### config.mk
export PLATFORM = asap7
export DESIGN_NAME = event_blinker
export DESIGN_NICKNAME = d
export VERILOG_FILES = /design/src/rtl/blinker_pkg.sv /design/src/rtl/cycle_timer.sv /design/src/rtl/event_blinker.sv
export SDC_FILE = /design/constraint.sdc
export NUM_CORES = 1
export LEC_CHECK = 0
export ABC_AREA = 1
export BUFFER_PORTS_ARGS = -buffer_cell BUFx2_ASAP7_75t_R
export CAP_MARGIN = 20
export CELL_PAD_IN_SITES_DETAIL_PLACEMENT = 0
export CELL_PAD_IN_SITES_GLOBAL_PLACEMENT = 2
export CORE_ASPECT_RATIO = 0.7
export CORE_MARGIN = 1
export CORE_UTILIZATION = 40
export CORNER = BC
export DETAILED_ROUTE_END_ITERATION = 12
export GPL_TIMING_DRIVEN = 0
export PLACE_DENSITY_LB_ADDON = 0.1
export REMOVE_ABC_BUFFERS = 1
export SKIP_LAST_GASP = 1
export SYNTH_ARGS = -nofsm -noshare
export SYNTH_HDL_FRONTEND = slang
export SYNTH_SLANG_ARGS = --single-unit
### constraint.sdc
# times in ps, capacitances in fF
create_clock -name clk -period 291 [get_ports clk]
set_clock_uncertainty 10 [all_clocks]
set_input_delay 29.1 -clock clk [delete_from_list [all_inputs] [get_ports clk]]
set_output_delay 29.1 -clock clk [all_outputs]
set_load 2 [all_outputs]
### src/rtl/blinker_pkg.sv
// Shared types and sizing helpers for the event blinker and related UI output blocks.
package blinker_pkg;

  typedef enum logic [1:0] {
    IDLE = 2'd0,
    ON   = 2'd1,
    GAP  = 2'd2
  } state_e;

  // Timer width covering the longer of the two window lengths (at least 1 bit).
  function automatic int timer_w(input int on_cycles, input int gap_cycles);
    int m;
    m = (on_cycles > gap_cycles) ? on_cycles : gap_cycles;
    return (m < 2) ? 1 : $clog2(m);
  endfunction

endpackage

### src/rtl/cycle_timer.sv
// Free-running cycle counter with synchronous clear; flags the last cycle of a window.
module cycle_timer #(
  parameter int W = 8
) (
  input  logic         clk,
  input  logic         rst,
  input  logic         clear_i,
  input  logic [W:0]   limit_i,
  output logic         done_o
);

  logic [W-1:0] count_q, count_d;

  always_comb begin
    count_d = clear_i ? '0 : count_q + 1'b1;
  end

  always_ff @(posedge clk) begin
    if (rst) count_q <= '0;
    else     count_q <= count_d;
  end

  // limit_i is one bit wider than the count so a power-of-two limit stays representable.
  assign done_o = ({1'b0, count_q} == (limit_i - 1'b1));

endmodule

### src/rtl/event_blinker.sv
// Turns single-cycle event pulses into ON/GAP output windows, queueing events
// that arrive while a window is running in a saturating pending counter.
module event_blinker
  import blinker_pkg::*;
#(
  parameter int ON_CYCLES  = 5_000_000,
  parameter int GAP_CYCLES = 5_000_000,
  parameter int PEND_W     = 4,
  parameter bit ACTIVE_LOW = 1'b0
) (
  input  logic              clk,
  input  logic              rst,
  input  logic              evt_in,
  output logic              out_drv,
  output logic              busy,
  output logic [PEND_W-1:0] pend_cnt,
  output logic              overflow
);

  localparam int              TW       = timer_w(ON_CYCLES, GAP_CYCLES);
  localparam logic [TW:0]     ON_LIM   = ON_CYCLES[TW:0];
  localparam logic [TW:0]     GAP_LIM  = GAP_CYCLES[TW:0];
  localparam logic [PEND_W-1:0] PEND_MAX = {PEND_W{1'b1}};

  state_e            state_q, state_d;
  logic [PEND_W-1:0] pend_q, pend_d;
  logic              out_q, out_d;
  logic              ovf_q, ovf_d;
  logic              start;
  logic              tmr_clear;
  logic              tmr_done;
  logic [TW:0]       tmr_limit;

  assign tmr_limit = (state_q == ON) ? ON_LIM : GAP_LIM;

  cycle_timer #(.W(TW)) u_timer (
    .clk     (clk),
    .rst     (rst),
    .clear_i (tmr_clear),
    .limit_i (tmr_limit),
    .done_o  (tmr_done)
  );

  always_comb begin
    state_d = state_q;
    start   = 1'b0;
    case (state_q)
      IDLE: begin
        if (pend_q != '0) begin
          start   = 1'b1;
          state_d = ON;
        end
      end
      ON: begin
        if (tmr_done) state_d = GAP;
      end
      GAP: begin
        if (tmr_done) begin
          if (pend_q != '0) begin
            start   = 1'b1;
            state_d = ON;
          end else begin
            state_d = IDLE;
          end
        end
      end
      default: state_d = IDLE;
    endcase

    // Simultaneous inc/dec leaves the count alone, so nothing is dropped at saturation.
    pend_d = pend_q;
    ovf_d  = 1'b0;
    if (evt_in && !start) begin
      if (pend_q != PEND_MAX) pend_d = pend_q + 1'b1;
      else                    ovf_d  = 1'b1;
    end else if (start && !evt_in) begin
      pend_d = pend_q - 1'b1;
    end

    tmr_clear = (state_d != state_q) || (state_q == IDLE);
    out_d     = (state_d == ON) ^ ACTIVE_LOW;
  end

  always_ff @(posedge clk) begin
    if (rst) begin
      state_q <= IDLE;
      pend_q  <= '0;
      out_q   <= ACTIVE_LOW;
      ovf_q   <= 1'b0;
    end else begin
      state_q <= state_d;
      pend_q  <= pend_d;
      out_q   <= out_d;
      ovf_q   <= ovf_d;
    end
  end

  assign out_drv  = out_q;
  assign pend_cnt = pend_q;
  assign overflow = ovf_q;
  assign busy     = (state_q != IDLE) || (pend_q != '0);

endmodule

### After elaboration in Yosys (flattened, before gate mapping)

Cells that the tools add are included.

| word-level totals | value |
|---|---|
| output and inout bits | 7 |
| flip-flop bits (word level) | 31 |
| word-level logic and storage cells | 41 |

| operators by class | value |
|---|---|
| reductions and logical operators | 13 |
| eq/ne operators | 7 |
| bitwise operators | 1 |
| muxes and demuxes | 12 |
| add/sub/neg operators | 3 |

Operator list:

| kind | count |
|---|---|
| $add A23 B1 Y23 const B | 1 |
| $eq A23 B23 Y1 const B | 1 |
| $mux W4 | 3 |
| $mux W2 | 3 |
| $pmux W2 S3 | 1 |
| $add A4 B1 Y4 const B | 1 |
| $eq A2 B1 Y1 const B | 2 |
| $mux W1 | 4 |
| $ne A4 B4 Y1 const B | 1 |
| $reduce_bool A2 Y1 | 2 |
| $reduce_bool A4 Y1 | 1 |
| $reduce_or A2 Y1 | 2 |
| $sub A4 B1 Y4 const B | 1 |
| $eq A2 B2 Y1 const B | 1 |
| $logic_and A1 B1 Y1 | 2 |
| $logic_not A1 Y1 | 2 |
| $logic_not A2 Y1 | 1 |
| $logic_or A1 B1 Y1 | 2 |
| $ne A2 B1 Y1 const B | 1 |
| $ne A2 B2 Y1 | 1 |
| $pmux W1 S2 | 1 |
| $reduce_and A2 Y1 | 1 |
| $not A1 Y1 | 1 |

### Longest topological paths before layout

Gate-level depths: netlist (run 1).

| depth | value |
|---|---|
| depth after elaboration | 8 |
| gate-level depth with buffers | 12 |
| gate-level depth less buffers | 12 |

### Modules after synthesis

Synthesis (run 1) repeated with hierarchy kept, for this count alone.

| second synthesis, totals | value |
|---|---|
| cell total of the unflattened synthesis | 323 |
| area, all modules | 38.258 sq um |

By module, submodules not included:

| module | area an instance (sq um) | cells each | instances |
|---|---|---|---|
| cycle_timer | 31.362 | 264 | 1 |
| event_blinker | 6.896 | 59 | 1 |

### Worst setup path before layout (run 1)

OpenSTA, ideal clock, no wires.

| timing path | value |
|---|---|
| path type | register to register |
| from | reg u_timer.count_q[15] |
| to | reg pend_q[2], in the netlist pend_cnt[2] |
| clock period less this slack | 237.7 ps |
| arrival time | 212.3 ps |
| slack | 53.3 ps |
| cell stages (with the launch flop) | 12 |
| cells stage by stage | DFFHQNx1 -> NAND2x1 -> NOR2x1 -> NAND3x1 -> OAI21x1 -> AOI21x1 -> FAx1 -> INVx1 -> XOR2x1 -> NAND2x1 -> AND2x4 -> NOR2x2 |

| between the ends | value |
|---|---|
| longest elaborated chain between the ends | 7 |

Ends and longest elaborated chain:

| item | line | source |
|---|---|---|
| start, declared | cycle_timer.sv:12 | `logic [W-1:0] count_q, count_d;` |
| start signal, assigned | cycle_timer.sv:20 | `else count_q <= count_d;` |
| $eq A23 B23 Y1 (*) | cycle_timer.sv:24 | `assign done_o = ({1'b0, count_q} == (limit_i - 1'b1));` |
| $mux W1 (*) | event_blinker.sv:58 | `if (tmr_done) begin` |
| $pmux W1 S2 (*) | event_blinker.sv:47 | `case (state_q)` |
| $logic_not A1 Y1 | event_blinker.sv:73 | `if (evt_in && !start) begin` |
| $logic_and A1 B1 Y1 | event_blinker.sv:73 |  |
| $ne A2 B1 Y1 (no line) / $reduce_bool A2 Y1 (equally long branches) | - |  |
| $reduce_and A2 Y1 (no line) | - |  |
| end signal, assigned | event_blinker.sv:92 | `pend_q <= pend_d;` |
| end, declared | event_blinker.sv:26 | `logic [PEND_W-1:0] pend_q, pend_d;` |

Mark *: on every way between the ends. The rest lies on a longest branch, timed or not.
A chain may end at the register's enable or synchronous reset.

### Worst setup path after layout (run 1)

Same ends and word-level chain as after synthesis.

==> results.json, run 1 <==
{
  "outcome": "finished, final reports clean",
  "synthCells": 195,
  "post-route-util_pct": 46.3,
  "cp.arrival_ps": 267,
  "min_path_cells": 3,
  "post_cts_resized": 0,
  "antenna_left": 0,
  "ys_ff_latch": 30,
  "grt_use_total_pct": 5.13,
  "drc": 0,
  "p_per_area_mw_per_mm2": 19700,
  "numCtsBuffers": 5,
  "grt_start_max_net_pins": 15,
  "critPathLaunch": "u_timer.count_q[15]$_SDFF_PP0_",
  "path_delay_family": "simple AND/OR/NAND/NOR gates",
  "worstPathBufferInverterCount": 1,
  "fin_cells": 256,
  "yosysTopAreaCellShare_pct": 36.2,
  "power_frac_seq_pct": 39.8,
  "cts.sinks": 30,
  "yosys.area_share.simple_pct": 37.9,
  "grt_pass1_vias": 1433,
  "p_int_mw": 0.314,
  "cts_root_buf": "BUFx2",
  "crit_type": "reg2reg",
  "hold_violations": 0,
  "final_cell_mix": "INVx1, DFFHQNx1, NAND2x1",
  "worst_r2r_path_depth": 11,
  "netlist_top_cells_area": "DFFHQNx1, NAND2x1, AND3x1",
  "cts_setup_buffers": 0,
  "routed_wl_um": 356,
  "vias": 1462,
  "syn_area_um2": 24.1,
  "worstPathMaxFanout": 5,
  "routedWlPerCell_um": 1.39,
  "nFillCells": 297,
  "rr_startpoint": "u_timer.count_q[15]$_SDFF_PP0_",
  "place_area_um2": 26.0,
  "start_util_pct": 42.1,
  "syn_to_final_growth_pct": 9.97,
  "yosys.area_share.adder_pct": 0.845,
  "pwr-share-clk_pct": 15.7,
  "dieArea_um2": 95.9,
  "syn_area_per_cell_um2": 0.124,
  "crit_chain": "NAND2x1 > NOR2x1 > NAND3x1 > OAI21x1 > AOI21x1 > FAx1 > INVx1 > XOR2x1 > NAND2x1 > AND2x4 > NOR2x2",
  "drv_cap": 0,
  "power_mw": 0.523,
  "swShare_pct": 39.9,
  "maxSlewHeadroom_pct": 76.3,
  "place_congestion": 0.561,
  "synth_comb_area_leader": "simple AND/OR/NAND/NOR gates",
  "cp_data_required_time_ps": 309,
  "tightestPinTransition_ps": 75.7,
  "setup_violations": 0,
  "cts_tree": "done",
  "yosys.area.top_type": "DFFHQNx1",
  "final_common_cell": "INVx1",
  "power_leakage_nw": 14.8,
  "core_um2": 57.3,
  "critical_path.startpoint_type": "register",
  "clk_transition_reported_paths_ps": 20,
  "ir_drop_uv": 3970,
  "cp_common_cell": "NAND2x1",
  "drive_gt1_share_pct": 25.7,
  "synth-compound-area-share_pct": 15.5,
  "hold_ws_ps": 4.25,
  "fp.dieW_um": 11.3,
  "cp_slowest_stage_delay_ps": 57,
  "r2r_end": "pend_cnt[2]$_SDFFE_PP0P_",
  "tns_ps": 0,
  "r2r_setup_slack_ps": 42,
  "worst_slack_ps": 41.5,
  "yosys_warnings": 1,
  "num_rows": 23,
  "dr.first_iter.drc_count": 7,
  "critPathCapture": "pend_cnt[2]$_SDFFE_PP0P_",
  "seq_area_um2": 8.75,
  "design_area_um2": 26.6,
  "grt_pass1_wl_um": 615,
  "yosys.area_share.xor_xnor_pct": 1.39,
  "io_buffer_count": 9,
  "worstSkewPairLatency_ps": 35,
  "slew_viol_final": 0,
  "overflow": 0,
  "io_pins": 10,
  "die_h_um": 8.50,
  "clock_path_buffers": 2,
  "fin_nets": 214,
  "final.min_clock_period_ps": 249,
  "fmax_mhz": 4010,
  "critPathSlowestCell": "DFFHQNx1",
  "antenna-diode-count": 0,
  "synth_cell_types": 29,
  "yosysSeqAreaShare_pct": 36.2,
  "via_per_inst": 5.71,
  "htree_levels": 2,
  "multi_input_comb_area_um2": 13.4,
  "dp_hpwl_um": 285,
  "rsz0062_at_grt": "false",
  "drtPass1Iterations": 3,
  "crit_path_end_kind": "register",
  "cp.depth": 11,
  "p_comb_share_pct": 44.5,
  "min_path_type": "in2reg",
  "p_sw_mw": 0.209,
  "finalCritPeriodShare_pct": 85.7,
  "placedCellCount": 248,
  "pre_cts_ws_ps": 37.9
}
-- what timing repair did --
action,in CTS,in global routing
setup endpoints to repair,0,0
hold endpoints to repair,1,0
hold buffers,1,0
-- registers in the layout (all words and copies together), names as in the netlist --
| signal | count |
|---|---|
| u_timer.count_q | 23 |
| state_q | 2 |
| pend_cnt | 4 |
| overflow | 1 |
-- cell usage after synthesis --
cell type,number
BUFx3,2
NAND2x2,4
OR4x1,5
NOR3x1,2
AOI211x1,1
AND2x2,6
OR2x2,1
DFFHQNx1,30
AO21x1,9
OA21x2,9
AND4x2,1
NAND3x2,1
AND3x1,18
NOR2x2,6
NAND2x1,20
NOR3x2,1
XOR2x1,1
AND2x4,1
NOR2x1,17
INVx1,32
XOR2x2,1
NAND3x1,3
INVx2,4
INVx4,1
AND4x1,1
FAx1,1
AOI21x1,10
INVx3,1
OAI21x1,6
-- power by group through the flow --
stage	logic [mW]	clock network, mW	registers [mW]
3_5_place_dp	0.233	0	0.215
5_1_grt	0.244	0.0892	0.209
6_report	0.232	0.0822	0.208
3_3_place_gp	0.232	0	0.214
2_1_floorplan	0.197	0	0.213
4_1_cts	0.233	0.0847	0.208
-- metal layers --
layer	part of all wire, %	vias to the layer above	routed length (um)	track usage [%]
M6	0	0	0	0
M1	-	643	-	-
M5	2.8	0	10	1.67
M7	0	-	0	0
M2	49	769	175	12.5
M4	5.1	13	18	1.92
M3	43	37	152	9.02
-- worst min-delay path by stage --
stage,startpoint,end
after floorplan,rst,state_q[0]$_SDFF_PP0_
after global placement,pend_cnt[3]$_SDFFE_PP0P_,pend_cnt[3]$_SDFFE_PP0P_
after detailed placement,pend_cnt[3]$_SDFFE_PP0P_,pend_cnt[3]$_SDFFE_PP0P_
after CTS,rst,state_q[0]$_SDFF_PP0_
after global routing,rst,state_q[0]$_SDFF_PP0_
final,rst,state_q[0]$_SDFF_PP0_
-- kinds of logic after synthesis --
kind of cell             after synthesis
AO/OA/AOI/OAI                         35
XOR/XNOR                               2
adder cells (fa/ha/maj)                1
buffers and inverters                 40
flip-flops                            30
AND/OR/NAND/NOR                       87
-- cell type report --
class	instances	share of cell area [%]
multi-input cells	125	50.6
flip-flops and latches	30	32.9
inverters	38	6.75
well taps	46	5.05
repair buffers	10	2.75
clock buffers	7	1.92
-- worst register-to-register path, stage delays in order, from the launching register on --
cell and delay, ps:
DFFHQNx1 57, NAND2x1 20, NOR2x1 12, NAND3x1 17, OAI21x1 16, AOI21x1 23, FAx1 19, INVx1 13
XOR2x1 17, NAND2x1 12, AND2x4 18, NOR2x2 6
Note: power is estimated with default switching activity, not from simulation.
==> inputs of run 2 (changes only) <==
- CORE_UTILIZATION: 40 -> 43
- clock period: 291 -> 310 ps (I/O delays scaled with it)
==> run 2 against run 1 <==
- global-route usage barely moved
- highest routed layer unchanged
- utilization up 4.1 points
- wire length is 1.7% lower
- via count increased by 1.8%
- design area increased by 0.55%
- maximum frequency shrank 0.11%
==> results.json, run 2 (same netlist as run 1, synthesis figures left out) <==
{
  "grt_start_max_net_pins": 15,
  "start_util_pct": 45.6,
  "seq_area_um2": 8.75,
  "num_rows": 22,
  "rsz0062_at_grt": "false",
  "hold_violations": 0,
  "drtPass1Iterations": 3,
  "clock_path_buffers": 2,
  "via_per_inst": 5.84,
  "finalCritPeriodShare_pct": 80.6,
  "drv_cap": 0,
  "crit_path_end_kind": "register",
  "grt_use_total_pct": 5.13,
  "overflow": 0,
  "design_area_um2": 26.7,
  "syn_to_final_growth_pct": 10.6,
  "routed_wl_um": 350,
  "dieArea_um2": 90.6,
  "nFillCells": 271,
  "grt_pass1_vias": 1401,
  "cts.sinks": 30,
  "fp.dieW_um": 11.0,
  "min_path_type": "in2reg",
  "grt_pass1_wl_um": 589,
  "routedWlPerCell_um": 1.37,
  "critPathCapture": "pend_cnt[2]$_SDFFE_PP0P_",
  "postCtsHoldBufs": 1,
  "vias": 1489,
  "multi_input_comb_area_um2": 13.4,
  "crit_type": "reg2reg",
  "maxSlewHeadroom_pct": 76.9,
  "rr_startpoint": "u_timer.count_q[15]$_SDFF_PP0_",
  "htree_levels": 2,
  "tightestPinTransition_ps": 74.0,
  "final_common_cell": "INVx1",
  "clk_transition_reported_paths_ps": 21,
  "outcome": "finished, final reports clean",
  "worstSkewPairLatency_ps": 36,
  "ir_drop_uv": 4050,
  "setup_violations": 0,
  "place_congestion": 0.535,
  "drc": 0,
  "place_area_um2": 25.9,
  "post_cts_resized": 0,
  "p_per_area_mw_per_mm2": 19000,
  "tns_ps": 0,
  "cts_tree": "done",
  "io_buffer_count": 9,
  "cp_data_required_time_ps": 328,
  "min_path_cells": 3,
  "worstPathMaxFanout": 5,
  "critical_path.startpoint_type": "register",
  "worst_slack_ps": 60.3,
  "pre_cts_ws_ps": 58.2,
  "final.min_clock_period_ps": 250,
  "r2r_setup_slack_ps": 60,
  "final_cell_mix": "INVx1, DFFHQNx1, NAND2x1",
  "r2r_end": "pend_cnt[2]$_SDFFE_PP0P_",
  "die_h_um": 8.27,
  "slew_viol_final": 0,
  "fmax_mhz": 4000,
  "drive_gt1_share_pct": 26.1,
  "critPathLaunch": "u_timer.count_q[15]$_SDFF_PP0_",
  "antenna_left": 0,
  "cts_root_buf": "BUFx2",
  "dr.first_iter.drc_count": 13,
  "fin_nets": 214,
  "largest_reg_flops": 23,
  "core_um2": 52.9,
  "worst_r2r_path_depth": 11,
  "dp_hpwl_um": 280,
  "io_pins": 10,
  "cp.arrival_ps": 268,
  "antenna-diode-count": 0,
  "top_register": "u_timer.count_q",
  "cts_setup_buffers": 0,
  "numCtsBuffers": 5,
  "power_leakage_nw": 15.0
}
[run 2: cell count changes in the layout (fill, tap and decap cells not counted)]
cell    before  now
BUFx2       17   15
BUFx4f       0    3
[run 2: worst min path at each step]
stage	slack, ps	end	start
after global routing	5	state_q[0]$_SDFF_PP0_	rst
after detailed placement	31	pend_cnt[3]$_SDFFE_PP0P_	pend_cnt[3]$_SDFFE_PP0P_
after floorplan	16	state_q[0]$_SDFF_PP0_	rst
final	6	state_q[0]$_SDFF_PP0_	rst
after global placement	31	pend_cnt[3]$_SDFFE_PP0P_	pend_cnt[3]$_SDFFE_PP0P_
after CTS	5	state_q[0]$_SDFF_PP0_	rst
[run 2: area by class of cell]
type / count / share of cell area (%)
Tap cell: 44 / 4.81
Sequential cell: 30 / 32.8
Clock buffer: 8 / 2.68
Inverter: 38 / 6.72
Timing Repair Buffer: 10 / 2.73
Multi-Input combinational cell: 125 / 50.3
[run 2: routing by layer]
layer  track usage (%)  vias up  routed length (um)
M1                   -      643                   -
M2                13.1      784                 179
M3                8.17       47                 138
M4                1.90       15                  20
M5                2.10        0                  11
M6                   0        0                   0
M7                   0        -                   0
[run 2: through the flow]
step | utilization, % | hold slack, ps | power [mW] | cells
final | 50.4 | 5.89 | 0.508 | 255
after global placement | 49.0 | 30.6 | 0.418 | 246
after detailed placement | 49.0 | 30.5 | 0.420 | 246
after global routing | 50.4 | 4.97 | 0.525 | 255
after CTS | 50.4 | 5.01 | 0.512 | 255
after floorplan | - | 16.3 | 0.385 | 193
[run 2: power by group]
group / total, mW / internal (mW) / switching (mW)
clock network: 0.0950 / 0.0448 / 0.0502
registers: 0.195 / 0.175 / 0.0207
logic: 0.218 / 0.0902 / 0.127
[run 2: critical path, cell delays in order (launching register included)]
cell	delay, ps
DFFHQNx1	58
NAND2x1	19
NOR2x1	13
NAND3x1	17
OAI21x1	16
AOI21x1	23
FAx1	18
INVx1	13
XOR2x1	17
NAND2x1	11
AND2x4	18
NOR2x2	6
==> inputs of run 3 (changes only) <==
- ABC_AREA: 1 -> 0
- CORE_UTILIZATION: 43 -> 40
- clock period: 310 -> 255 ps (I/O delays scaled with it)
==> run 3 against run 2 <==
- the run now ends with setup timing unresolved
- sequential power rose by 12%
- non-clock buffer count rose by 18
- first-iteration DRC count fell by 7.7%
- wire length rose by 6.3%
- synthesized cell count fell by 17%
- sequential share of layout area rose by 1.3 points
- area after synthesis fell by 13%
- design area fell by 3.7%
- largest power group is now registers
==> results.json, run 3 <==
{
  "outcome": "complete, but fails checks",
  "violations": "setup timing",
  "cts_root_buf": "BUFx2",
  "start_util_pct": 41.1,
  "hold_ws_ps": 6.51,
  "tightestPinTransition_ps": 57.5,
  "worst_slack_ps": -52.9,
  "synth_common_cells": "DFFHQNx1, AND3x1, NAND2x1",
  "top_register": "u_timer.count_q",
  "drc": 0,
  "fin_nets": 200,
  "async_reset_ff_share_pct": 0,
  "io_pins": 10,
  "hold_violations": 0,
  "drive_gt1_share_pct": 35.5,
  "maxSlewHeadroom_pct": 82.0,
  "final.min_clock_period_ps": 308,
  "cts_tree": "done",
  "clk_transition_reported_paths_ps": 24,
  "ir_drop_uv": 6280,
  "final_common_cell": "DFFHQNx1",
  "rsz0062_at_grt": "true",
  "m2_length_um": 173,
  "min_path_type": "in2reg",
  "final_cell_mix": "DFFHQNx1, AND3x1, NAND2x1",
  "via_per_inst": 6.26,
  "htree_levels": 2,
  "netlist_top_cells_area": "DFFHQNx1, AND3x1, NAND2x1",
  "hp-start": "evt_in",
  "cp.arrival_ps": 327,
  "die_h_um": 8.07,
  "syn_to_final_growth_pct": 22.0,
  "dp_hpwl_um": 264,
  "drv_cap": 0,
  "seq_area_um2": 8.76,
  "ys_ff_latch": 30,
  "worstPathMaxFanout": 4,
  "rr_startpoint": "u_timer.count_q[1]$_SDFF_PP0_",
  "synth_cell_types": 29,
  "dr_wl_m4_um": 30,
  "grt_pass1_vias": 1377,
  "cts.sinks": 30,
  "routedWlPerCell_um": 1.54,
  "nFillCells": 282,
  "yosys_warnings": 1,
  "critical_path.startpoint_type": "register",
  "worstSkewPairLatency_ps": 37,
  "synthCells": 162,
  "tns_ps": -104,
  "wl_m3_um": 161,
  "grt_start_max_net_pins": 18,
  "syn_area_per_cell_um2": 0.130,
  "clock_path_buffers": 2,
  "numCtsBuffers": 5,
  "power_mw": 0.551,
  "grt_pass1_wl_um": 623,
  "fp.dieW_um": 10.7,
  "yosysSeqAreaShare_pct": 41.5,
  "routed_wl_um": 372,
  "cp_data_required_time_ps": 274,
  "antenna_left": 0,
  "dieArea_um2": 86.2,
  "yosysTopAreaCellShare_pct": 41.5,
  "place_congestion": 0.506,
  "yosys.area.top_type": "DFFHQNx1",
  "dr.first_iter.drc_count": 12,
  "synth_flop_cell": "DFFHQNx1",
  "critPathLaunch": "u_timer.count_q[1]$_SDFF_PP0_",
  "grt_use_total_pct": 5.64,
  "top_layer": "M5",
  "post-route-util_pct": 50.1,
  "multi_input_comb_area_um2": 11.8,
  "setup_violations": 5,
  "overflow": 0,
  "antenna-diode-count": 0,
  "drtPass1Iterations": 2,
  "syn_area_um2": 21.1,
  "design_area_um2": 25.7,
  "finalCritPeriodShare_pct": 121,
  "power_leakage_nw": 17.8,
  "place_area_um2": 22.9,
  "crit_type": "reg2reg",
  "io_buffer_count": 9,
  "vias": 1508,
  "largest_reg_flops": 23,
  "core_um2": 51.3,
  "crit_path_end_kind": "register",
  "fmax_mhz": 3250,
  "slew_viol_final": 0,
  "synth_most_common_cell": "DFFHQNx1",
  "num_rows": 22,
  "p_per_area_mw_per_mm2": 21400
}
[run 3: final cells by class]
cell class,count,area share [%]
multi-input combinational,117,46.0
clock inverter,1,0.283
clock buffer,7,3.23
sequential,30,34.1
timing repair buffer,28,9.01
inverter,14,2.38
tap,44,4.99
[run 3: worst max-delay path, stage by stage, from the launching register on]
cell      delay (ps)
DFFHQNx1          49
OR5x1             37
OR2x6             22
NOR2x2             9
AO21x2            18
NAND2x1            8
AND2x2            18
FAx1              19
AND4x1            26
INVx1              6
AO21x1            15
OA211x2           28
XNOR2x2           21
AND2x2            14
[run 3: through the flow]
step,setup WS [ps],std cells
2_1_floorplan,-84.8,161
3_3_place_gp,-104,214
3_5_place_dp,-105,214
4_1_cts,-52.9,238
5_1_grt,-60.2,241
6_report,-52.9,241
[run 3: kinds of logic after synthesis]
kind of cell	count (synthesis)	share of synthesized area (%)
DFF	30	41.5
adders and majority gates	1	0.968
AOI/OAI and AO/OA	12	6.43
xor gates and xnor gates	6	4.63
buffers and inverters	15	3.25
and+or+nand+nor	98	43.2
[run 3: final timing paths]
| check | slack, ps | to | cells after the start |
|---|---|---|---|
| setup reg to reg | -53 | pend_cnt[2]$_SDFFE_PP0P_ | 13 |
| hold reg to reg | 36 | u_timer.count_q[4]$_SDFF_PP0_ | 2 |
| setup / recovery | -53 | pend_cnt[2]$_SDFFE_PP0P_ | 13 |
| hold / removal | 7 | overflow$_SDFF_PP0_ | 3 |
[run 3: layer usage]
layer / vias up / global-route usage, %
M4: 9 / 2.49
M6: 0 / 0
M1: 622 / -
M3: 72 / 9.55
M2: 805 / 14.5
M7: - / 0
M5: 0 / 1.22
[run 3: power by group]
group	internal (mW)	switching (mW)
combinational	0.102	0.0847
sequential	0.198	0.0204
clock	0.0812	0.0650
total	0.381	0.170
[run 3: timing repair]
| item | in CTS | in global routing |
|---|---|---|
| pin swaps | 7 | 4 |
| hold buffers | 4 | 0 |
| gates resized for setup | 6 | 0 |
| hold endpoints to repair | 3 | 0 |
| setup buffers | 12 | 3 |
| setup endpoints to repair | 9 | 7 |
